<file path="src/rtl/race_pkg.sv">
// Shared constants and types for the race game controller.
package race_pkg;

  // Screen encoding; doubles as the controller FSM state.
  typedef enum logic [1:0] {
    SCR_MENU = 2'd0,
    SCR_RACE = 2'd1,
    SCR_END  = 2'd2
  } screen_e;

  localparam int unsigned NUM_PLAYERS   = 4;
  localparam int unsigned PLAYER_BLUE   = 0;
  localparam int unsigned PLAYER_RED    = 1;
  localparam int unsigned PLAYER_GREEN  = 2;
  localparam int unsigned PLAYER_YELLOW = 3;

  // Bits needed to hold positions 0..max_pos inclusive.
  function automatic int unsigned pos_w(input int unsigned max_pos);
    return $clog2(max_pos + 1);
  endfunction

endpackage

</file>
<file path="src/rtl/cycle_timer.sv">
// Loadable down-counter; pulses expired on the cycle it steps from 1 to 0.
module cycle_timer #(
  parameter int unsigned W = 4
) (
  input  logic         clk,
  input  logic         rst,
  input  logic         i_load,
  input  logic [W-1:0] i_load_val,
  output logic         o_expired
);

  logic [W-1:0] r_count;

  // Load has priority over counting; counting stops at zero.
  always_ff @(posedge clk or posedge rst) begin
    if (rst) begin
      r_count <= '0;
    end else if (i_load) begin
      r_count <= i_load_val;
    end else if (r_count != '0) begin
      r_count <= r_count - 1'b1;
    end
  end

  // A reload in the final cycle restarts the delay instead of expiring.
  assign o_expired = !i_load && (r_count == W'(1));

endmodule

</file>
<file path="src/rtl/race_game_ctrl.sv">
// Race game controller: menu join, race position tracking, winner and end screen.
module race_game_ctrl
  import race_pkg::*;
#(
  parameter int unsigned MAX_POS              = 109,
  parameter int unsigned MENU_TIMER_CLK_COUNT = 10,
  parameter int unsigned END_TIMER_CLK_COUNT  = 20,
  localparam int unsigned POS_W               = pos_w(MAX_POS)
) (
  input  logic                         clk,
  input  logic                         rst,
  input  logic [NUM_PLAYERS-1:0]       btn_press,
  input  logic                         frame_ack,
  output logic [1:0]                   cur_screen,
  output logic [NUM_PLAYERS-1:0]       ready_to_play,
  output logic [NUM_PLAYERS*POS_W-1:0] pos,
  output logic [1:0]                   winner,
  output logic                         winner_valid,
  output logic                         update_frame
);

  localparam int unsigned MENU_W = $clog2(MENU_TIMER_CLK_COUNT + 1);
  localparam int unsigned END_W  = $clog2(END_TIMER_CLK_COUNT + 1);
  localparam logic [MENU_W-1:0] MENU_LOAD = MENU_W'(MENU_TIMER_CLK_COUNT);
  localparam logic [END_W-1:0]  END_LOAD  = END_W'(END_TIMER_CLK_COUNT);
  localparam logic [POS_W-1:0]  POS_MAX   = POS_W'(MAX_POS);
  localparam logic [POS_W-1:0]  POS_LAST  = POS_W'(MAX_POS - 1);

  screen_e                r_state;
  logic [NUM_PLAYERS-1:0] r_ready;
  logic [POS_W-1:0]       r_pos [NUM_PLAYERS];
  logic [1:0]             r_winner;
  logic                   r_winner_valid;
  logic                   r_update;

  logic [NUM_PLAYERS-1:0] w_new_ready;
  logic [NUM_PLAYERS-1:0] w_inc_mask;
  logic [NUM_PLAYERS-1:0] w_hit;
  logic [1:0]             w_win_idx;
  logic                   w_menu_load;
  logic                   w_end_load;
  logic                   w_menu_exp;
  logic                   w_end_exp;
  logic                   w_chg;

  // Per-player join/advance qualification and lowest-index winner pick.
  always_comb begin
    w_new_ready = '0;
    w_inc_mask  = '0;
    w_hit       = '0;
    w_win_idx   = '0;
    if (r_state == SCR_MENU) begin
      w_new_ready = btn_press & ~r_ready;
    end
    for (int unsigned k = 0; k < NUM_PLAYERS; k++) begin
      if (r_state == SCR_RACE && !r_winner_valid && btn_press[k] &&
          r_ready[k] && r_pos[k] != POS_MAX) begin
        w_inc_mask[k] = 1'b1;
        w_hit[k]      = (r_pos[k] == POS_LAST);
      end
    end
    // Scan from the highest index down so the lowest hitting index wins.
    for (int unsigned k = 0; k < NUM_PLAYERS; k++) begin
      if (w_hit[NUM_PLAYERS-1-k]) begin
        w_win_idx = 2'(NUM_PLAYERS - 1 - k);
      end
    end
  end

  assign w_menu_load = |w_new_ready;
  assign w_end_load  = (r_state == SCR_RACE) && r_winner_valid;

  cycle_timer #(.W(MENU_W)) u_menu_timer (
    .clk        (clk),
    .rst        (rst),
    .i_load     (w_menu_load),
    .i_load_val (MENU_LOAD),
    .o_expired  (w_menu_exp)
  );

  cycle_timer #(.W(END_W)) u_end_timer (
    .clk        (clk),
    .rst        (rst),
    .i_load     (w_end_load),
    .i_load_val (END_LOAD),
    .o_expired  (w_end_exp)
  );

  // Flags any cycle whose edge will change screen, ready flags or positions.
  always_comb begin
    w_chg = 1'b0;
    case (r_state)
      SCR_MENU: w_chg = w_menu_load || w_menu_exp;
      SCR_RACE: w_chg = (|w_inc_mask) || r_winner_valid;
      SCR_END:  w_chg = w_end_exp;
      default:  w_chg = 1'b1;
    endcase
  end

  // Game FSM with all visible outputs registered.
  always_ff @(posedge clk or posedge rst) begin
    if (rst) begin
      r_state        <= SCR_MENU;
      r_ready        <= '0;
      r_winner       <= '0;
      r_winner_valid <= 1'b0;
      r_update       <= 1'b0;
      for (int unsigned k = 0; k < NUM_PLAYERS; k++) r_pos[k] <= '0;
    end else begin
      r_update <= w_chg || (r_update && !frame_ack);
      case (r_state)
        SCR_MENU: begin
          r_ready <= r_ready | w_new_ready;
          if (w_menu_exp) begin
            r_state <= SCR_RACE;
            for (int unsigned k = 0; k < NUM_PLAYERS; k++) r_pos[k] <= '0;
          end
        end
        SCR_RACE: begin
          if (r_winner_valid) begin
            r_state <= SCR_END;
          end
          for (int unsigned k = 0; k < NUM_PLAYERS; k++) begin
            if (w_inc_mask[k]) r_pos[k] <= r_pos[k] + 1'b1;
          end
          if (|w_hit) begin
            r_winner       <= w_win_idx;
            r_winner_valid <= 1'b1;
          end
        end
        SCR_END: begin
          if (w_end_exp) begin
            r_state        <= SCR_MENU;
            r_ready        <= '0;
            r_winner       <= '0;
            r_winner_valid <= 1'b0;
            for (int unsigned k = 0; k < NUM_PLAYERS; k++) r_pos[k] <= '0;
          end
        end
        default: r_state <= SCR_MENU;
      endcase
    end
  end

  // Pack per-player positions, player 0 in the LSBs.
  always_comb begin
    pos = '0;
    for (int unsigned k = 0; k < NUM_PLAYERS; k++) begin
      pos[k*POS_W +: POS_W] = r_pos[k];
    end
  end

  assign cur_screen    = r_state;
  assign ready_to_play = r_ready;
  assign winner        = r_winner;
  assign winner_valid  = r_winner_valid;
  assign update_frame  = r_update;

endmodule

</file>
<file path="config.mk">
export PLATFORM = ihp-sg13g2
export DESIGN_NAME = race_game_ctrl
export DESIGN_NICKNAME = d
export VERILOG_FILES = /design/src/rtl/race_pkg.sv /design/src/rtl/cycle_timer.sv /design/src/rtl/race_game_ctrl.sv
export SDC_FILE = /design/constraint.sdc
export NUM_CORES = 1
export LEC_CHECK = 0
export ABC_AREA = 1
export ABC_CLOCK_PERIOD_IN_PS = 1980
export BUFFER_PORTS_ARGS = -buffer_cell sg13g2_buf_2
export CAP_MARGIN = 10
export CORE_ASPECT_RATIO = 1.2
export CORE_UTILIZATION = 52
export CTS_CLUSTER_SIZE = 5
export DETAILED_ROUTE_END_ITERATION = 6
export GPL_TIMING_DRIVEN = 0
export PLACE_DENSITY = 0.77
export SLEW_MARGIN = 15
export SYNTH_ARGS = -nofsm -noshare
export SYNTH_HDL_FRONTEND = slang
export SYNTH_HIERARCHICAL = 1
export SYNTH_SLANG_ARGS = --single-unit
</file>
<file path="constraint.sdc">
create_clock -name clk -period 1.98 [get_ports clk]
set_clock_uncertainty 0.1 [all_clocks]
set_input_delay 0.396 -clock clk [delete_from_list [all_inputs] [get_ports clk]]
set_output_delay 0.396 -clock clk [all_outputs]
set_load 0.1 [all_outputs]
</file>
==> results of run 1 <==
## power groups by stage
stage / clock network (mW) / logic, mW / registers [mW]
after floorplan: 0 / 0.751 / 2.12
after global placement: 0 / 1.40 / 1.73
after detailed placement: 0 / 1.46 / 1.73
after CTS: 0.430 / 1.52 / 1.72
after global routing: 0.468 / 1.71 / 1.73
final: 0.417 / 1.57 / 1.71
## Yosys cell counts
| cell | count |
|---|---|
| nand2_1 | 81 |
| dfrbpq_1 | 47 |
| inv_1 | 44 |
| nand3_1 | 33 |
| nor2_1 | 28 |
| a21oi_1 | 26 |
| o21ai_1 | 22 |
| nand2b_1 | 14 |
| nor2_2 | 14 |
| nor3_1 | 10 |
| nand2_2 | 9 |
| nor2b_1 | 7 |
| inv_2 | 4 |
| xnor2_1 | 4 |
| inv_4 | 3 |
| nor2b_2 | 2 |
| a21oi_2 | 1 |
| a22oi_1 | 1 |
| and2_1 | 1 |
| buf_1 | 1 |
| buf_2 | 1 |
| buf_8 | 1 |
| nand2b_2 | 1 |
| nand4_1 | 1 |
| nor3_2 | 1 |
| nor4_1 | 1 |
| tiehi | 1 |
| tielo | 1 |
## cell type report
cell class,count,area (sq um),share of cell area [%]
Multi-Input combinational cell,257,2240,39.1
Tie cell,9,65.3,1.14
Sequential cell,47,2310,40.4
Timing Repair Buffer,68,581,10.2
Clock buffer,15,174,3.05
Buffer,3,39.9,0.698
Inverter,51,308,5.39
Clock inverter,1,5.44,0.0952
## cells by family after synthesis
group           after synthesis
simple gates                203
buf+inv                      54
compound gates               50
flops                        47
xor+xnor                      4
other cells                   2
## per-layer routing
metal | global-route usage (%) | vias up
Metal1 | - | 1350
Metal2 | 20.8 | 1088
Metal3 | 10.2 | 75
Metal4 | 0 | 0
Metal5 | 0 | -
## worst max-delay path: cells and delay by family (launching register included)
| family | cells | cell delay, ns |
|---|---|---|
| DFF | 1 | 0.23 |
| AOI/OAI and AO/OA | 2 | 0.13 |
| and+or+nand+nor | 10 | 0.88 |
| buffers and inverters | 5 | 0.38 |
## flip-flops by register name, summed over array words and instances, names as in the netlist
| name | count |
|---|---|
| winner_valid | 1 |
| update_frame | 1 |
| winner | 2 |
| u_menu_timer/r_count | 4 |
| ready_to_play | 4 |
| pos | 28 |
| u_end_timer/r_count | 5 |
| cur_screen | 2 |
## final timing paths
path,startpoint,to,cells past startpoint
worst max-delay path,cur_screen[0],pos[23],17
worst max register to register,cur_screen[0],pos[23],17
worst min register to register,winner[0],winner[0],2
min in group asynchronous,rst,u_end_timer/r_count[4],2
worst min-delay path,winner[0],winner[0],2
max in group asynchronous,rst,pos[12],4
## stage by stage
stage / utilization [%] / power (mW) / cells / hold slack [ns] / worst slack, ns
floorplan: - / 2.87 / 367 / 0.190 / 0.000644
global placement: 59.6 / 3.13 / 411 / 0.196 / -0.283
detailed placement: 60.5 / 3.20 / 421 / 0.198 / -0.434
CTS: 63.6 / 3.66 / 451 / 0.213 / 0.0204
global route: 63.8 / 3.91 / 451 / 0.223 / -0.0153
finish: 63.8 / 3.70 / 451 / 0.210 / 0.126
## repair_timing
action                                  in CTS  in global routing
endpoints found under the setup margin      20                 11
gates cloned                                 0                  0
hold buffers                                 0                  0
hold endpoints to repair                     0                  0
setup buffers                               14                  5
pin swaps                                    1                  3
resized for setup                            1                  5
==> results.yml, run 1 <==
setup_path:
  cp.arrival_ns: 1.86
  path_class: "reg -> reg"
  worstSetupEndpointType: "flop"
  cp_cell_sequence: "nor2_2 -> inv_2 -> nor2b_1 -> a22oi_1 -> nand3_1 -> nor2_2 -> nor2b_2 -> inv_1 -> nand2_1 -> nand3_1 -> inv_1 -> nand2_2 -> buf_2 -> buf_4 -> nand2_2 -> nand3_1 -> o21ai_1"
  reg2reg_slack_ns: 0.13
  slowest_delay_ns: 0.23
  slowest_stage: "dfrbpq_2"
  crit_top_cell: "nand3_1"
  start_kind: "flop"
  critical_path_required_ns: 1.98
  crit_path_max_fanout: 8
finish:
  final_cell_mix: "81 x nand2_1, 45 x buf_2, 43 x inv_1, 43 x dfrbpq_1, 33 x nand3_1"
  areaGrowthSynthToFinish_pct: 17.0
  diodes: 0
  layout-drive-gt1-share_pct: 22.0
  final_area_sq_um: 5720
  nets: 453
  fillCellCount: 481
  final_common_cell: "nand2_1"
drt:
  firstDrtPassIters: 4
  drc_errors: 0
  metal4_length_microns: 383
  ant_nets: 0
  drt-initial-drc-count: 164
  vias_per_cell: 5.57
  highest_layer: "Metal4"
  drt-wirelength-per-cell_microns: 20.1
  vias: 2513
  drt-metal2-wl_microns: 4990
  dr_wl_metal3_microns: 3680
  drt_wl_total_microns: 9060
floorplan:
  rows: 27
  fp.dieH_microns: 141
  ioPinCount: 45
  start_util_pct: 54.5
  n_tap_cell: 0
  die-area_sq_um: 17400
  core_sq_um: 8960
  die_w_microns: 123
synth:
  syn_inst: 360
  synth_compound_area_share_pct: 9.43
  synth_area_leaders: "dfrbpq_1 47%, nand2_1 12%, nand3_1 6.1%"
  synth-simple-area-share_pct: 35.0
  avgSynthCellArea_sq_um: 13.6
  synth_largest_area_cell: "dfrbpq_1"
  synth_top_area_share_pct: 47.1
  synth_comb_area_leader: "simple AND/OR/NAND/NOR gates"
  ys_ff_latch: 47
  syn_area_sq_um: 4890
  ys_seq_area_share_pct: 47.1
  synthMuxAreaShare_pct: 0
  synthXorXnorAreaFrac_pct: 1.19
  ys_warn_count: 5
  synth_cell_types: 28
timing:
  report.final.slew_viol_count: 0
  finalCritPeriodShare_pct: 93.6
  worst_slew_pin_slew_ns: 0.268
  hold_viol: 0
  drv_fanout: 0
  setup_viol_count_final: 0
  max_slew_margin_pct: 89.3
  setup_tns_ns: 0
  fmax_ghz: 0.539
  fin_crit_ns: 1.85
placed_design:
  hpwl_microns: 6940
  place_congestion: 0.494
  place_area_sq_um: 5420
  portBuffers: 44
clock_network:
  cts.sinks: 47
  worstSkewPairLatency_ns: 0.24
  cts_tree: "done"
  root_buffer: "buf_4"
  cts_buffers: 9
  clk_path_buf_depth: 2
  cts_max_level: 3
  path_clk_slew_ns: 0.05
global_route:
  antenna_found_initial: 0
  grtUsageTotal_pct: 7.35
  grt_pass1_wl_microns: 14400
  grt_pass1_vias: 2385
  grt_max_degree: 9
  overflow: 0
hold_path:
  hold_class: "reg -> reg"
power:
  p_leak_nw: 229
  seqPwrFrac_pct: 46.3
  p_int_mw: 2.25
  clkPwrFrac_pct: 11.3
  ir_worst_vdd_mv: 12.4
  p_switching_mw: 1.45
  pwr_density_cell_nw_per_um2: 647
  swShare_pct: 39.2
  combPwrFrac_pct: 42.4
status:
  outcome: "complete, no violations"
run:
  maxCapViolations: 0
No activity file was read; power rests on OpenSTA's default activity.
==> run 2: changes to the inputs <==
- ABC_CLOCK_PERIOD_IN_PS: 1980 -> 1800
- CORE_UTILIZATION: 52 -> 53
- CTS_CLUSTER_DIAMETER: unset -> 120
- PLACE_DENSITY: 0.77 -> 0.75
- clock period: 1.98 -> 1.8 ns (I/O delays scaled with it)
==> run 2 against run 1 <==
Net effect: critical endpoint is now pos[19]; highest routed layer is now Metal5; cell area is 0.16% higher; clock-buffer cell count is 1 lower; routed wire length is 1.3% lower; total power is 10% higher; global-route usage is 0.13 points higher.
==> results.yml, run 2 (synthesis results as in run 1) <==
placed_design:
  place_congestion: 0.502
  hpwl_microns: 7010
  portBuffers: 44
timing:
  fin_crit_ns: 1.66
  setup_viol_count_final: 0
  worst_slew_pin_slew_ns: 0.272
  hold_viol: 0
  drv_fanout: 0
  max_slew_margin_pct: 89.2
  finalCritPeriodShare_pct: 92.1
  report.final.slew_viol_count: 0
  whs_ns: 0.210
  setup_tns_ns: 0
  fmax_ghz: 0.603
finish:
  utilization_pct: 64.2
  final_cell_mix: "79 x nand2_1, 45 x buf_2, 43 x dfrbpq_1"
  largest_register_ffs: 28
  regArea_sq_um: 2310
  fillCellCount: 476
  final_common_cell: "nand2_1"
  nets: 452
  diodes: 0
  layout-drive-gt1-share_pct: 23.4
  areaGrowthSynthToFinish_pct: 17.2
  multi_input_area_sq_um: 2250
global_route:
  grt_pass1_wl_microns: 14700
  antenna_found_initial: 0
  overflow: 0
  grtUsageTotal_pct: 7.48
  grt_max_degree: 9
  grt_pass1_vias: 2435
power:
  ir_worst_vdd_mv: 8.10
  pwr_density_cell_nw_per_um2: 711
  p_leak_nw: 225
floorplan:
  rows: 27
  core_sq_um: 8920
  ioPinCount: 45
  die_w_microns: 123
  start_util_pct: 54.8
  die-area_sq_um: 17200
  fp.dieH_microns: 140
  n_tap_cell: 0
run:
  maxCapViolations: 0
setup_path:
  worstSetupEndpointType: "flop"
  slowest_stage: "dfrbpq_2"
  cp.arrival_ns: 1.65
  path_class: "reg -> reg"
  start_kind: "flop"
  ff2ff_path_depth: 15
  slowest_delay_ns: 0.21
  crit_path_max_fanout: 8
  cp_cell_sequence: "nor2_2 -> inv_2 -> nor2b_1 -> a22oi_1 -> nand3_1 -> nor2_2 -> nor2b_2 -> inv_1 -> nand2_1 -> nand3_1 -> buf_1 -> a21oi_2 -> inv_4 -> buf_2 -> o21ai_1"
  critical_path_required_ns: 1.80
  reg2reg_slack_ns: 0.14
drt:
  firstDrtPassIters: 4
  drt-wirelength-per-cell_microns: 19.9
  ant_nets: 0
  drc_errors: 0
  vias: 2459
  vias_per_cell: 5.48
  drt-initial-drc-count: 213
  drt_wl_total_microns: 8940
clock_network:
  root_buffer: "buf_4"
  cts_max_level: 3
  path_clk_slew_ns: 0.05
  cts.sinks: 47
  hold_buffers: 0
  clk_path_buf_depth: 2
  cts_tree: "done"
  worstSkewPairLatency_ns: 0.23
  cts_buffers: 9
status:
  outcome: "complete, no violations"
hold_path:
  hold_class: "reg -> reg"
  min_path_cells: 2
run 2: area by class of cell:
type,instances,share of cell area [%]
flip-flops and latches,47,40.3
clock buffers,14,2.91
multi-input cells,257,39.2
plain buffers,3,0.792
clock inverters,1,0.0950
tie cells,9,1.14
repair buffers,67,10.0
inverters,51,5.45
run 2: worst paths after layout:
check	from	end
worst min register to register	winner[0]	winner[0]
min in group asynchronous	rst	u_menu_timer/r_count[1]
worst max register to register	cur_screen[0]	pos[19]
max in group asynchronous	rst	pos[10]
worst max-delay path	cur_screen[0]	pos[19]
worst min-delay path	winner[0]	winner[0]
run 2: report_power, final:
| part | switching (mW) | internal (mW) |
|---|---|---|
| logic | 1.21 | 0.538 |
| clock network | 0.228 | 0.217 |
| registers | 0.145 | 1.74 |
run 2: critical path, delay by kind of cell (launching register included):
family,cells,cell delay (ns)
compound gates,3,0.27
simple gates,7,0.59
flops,1,0.21
buf+inv,5,0.35
run 2: metrics by stage:
stage                     setup WS, ns  cells  total power, mW  cell area, sq um
after CTS                      0.00575    439             4.02              5640
after floorplan                 -0.139    367             3.18              4970
after detailed placement        -0.442    421             3.54              5440
final                            0.143    449             4.07              5730
after global placement          -0.400    411             3.47              5370
after global routing          -0.00144    449             4.32              5730
run 2: metal layers:
| metal | routed length, microns | vias to the layer above | track usage (%) |
|---|---|---|---|
| Metal5 | 45 | - | 0 |
| Metal2 | 4860 | 1052 | 20.7 |
| Metal4 | 370 | 2 | 0.332 |
| Metal1 | - | 1350 | - |
| Metal3 | 3670 | 55 | 10.4 |
run 2: timing repair:
action,CTS,global route
setup buffers,3,10
setup endpoints to repair,28,21
gates resized for setup,3,4
pin swaps,2,4
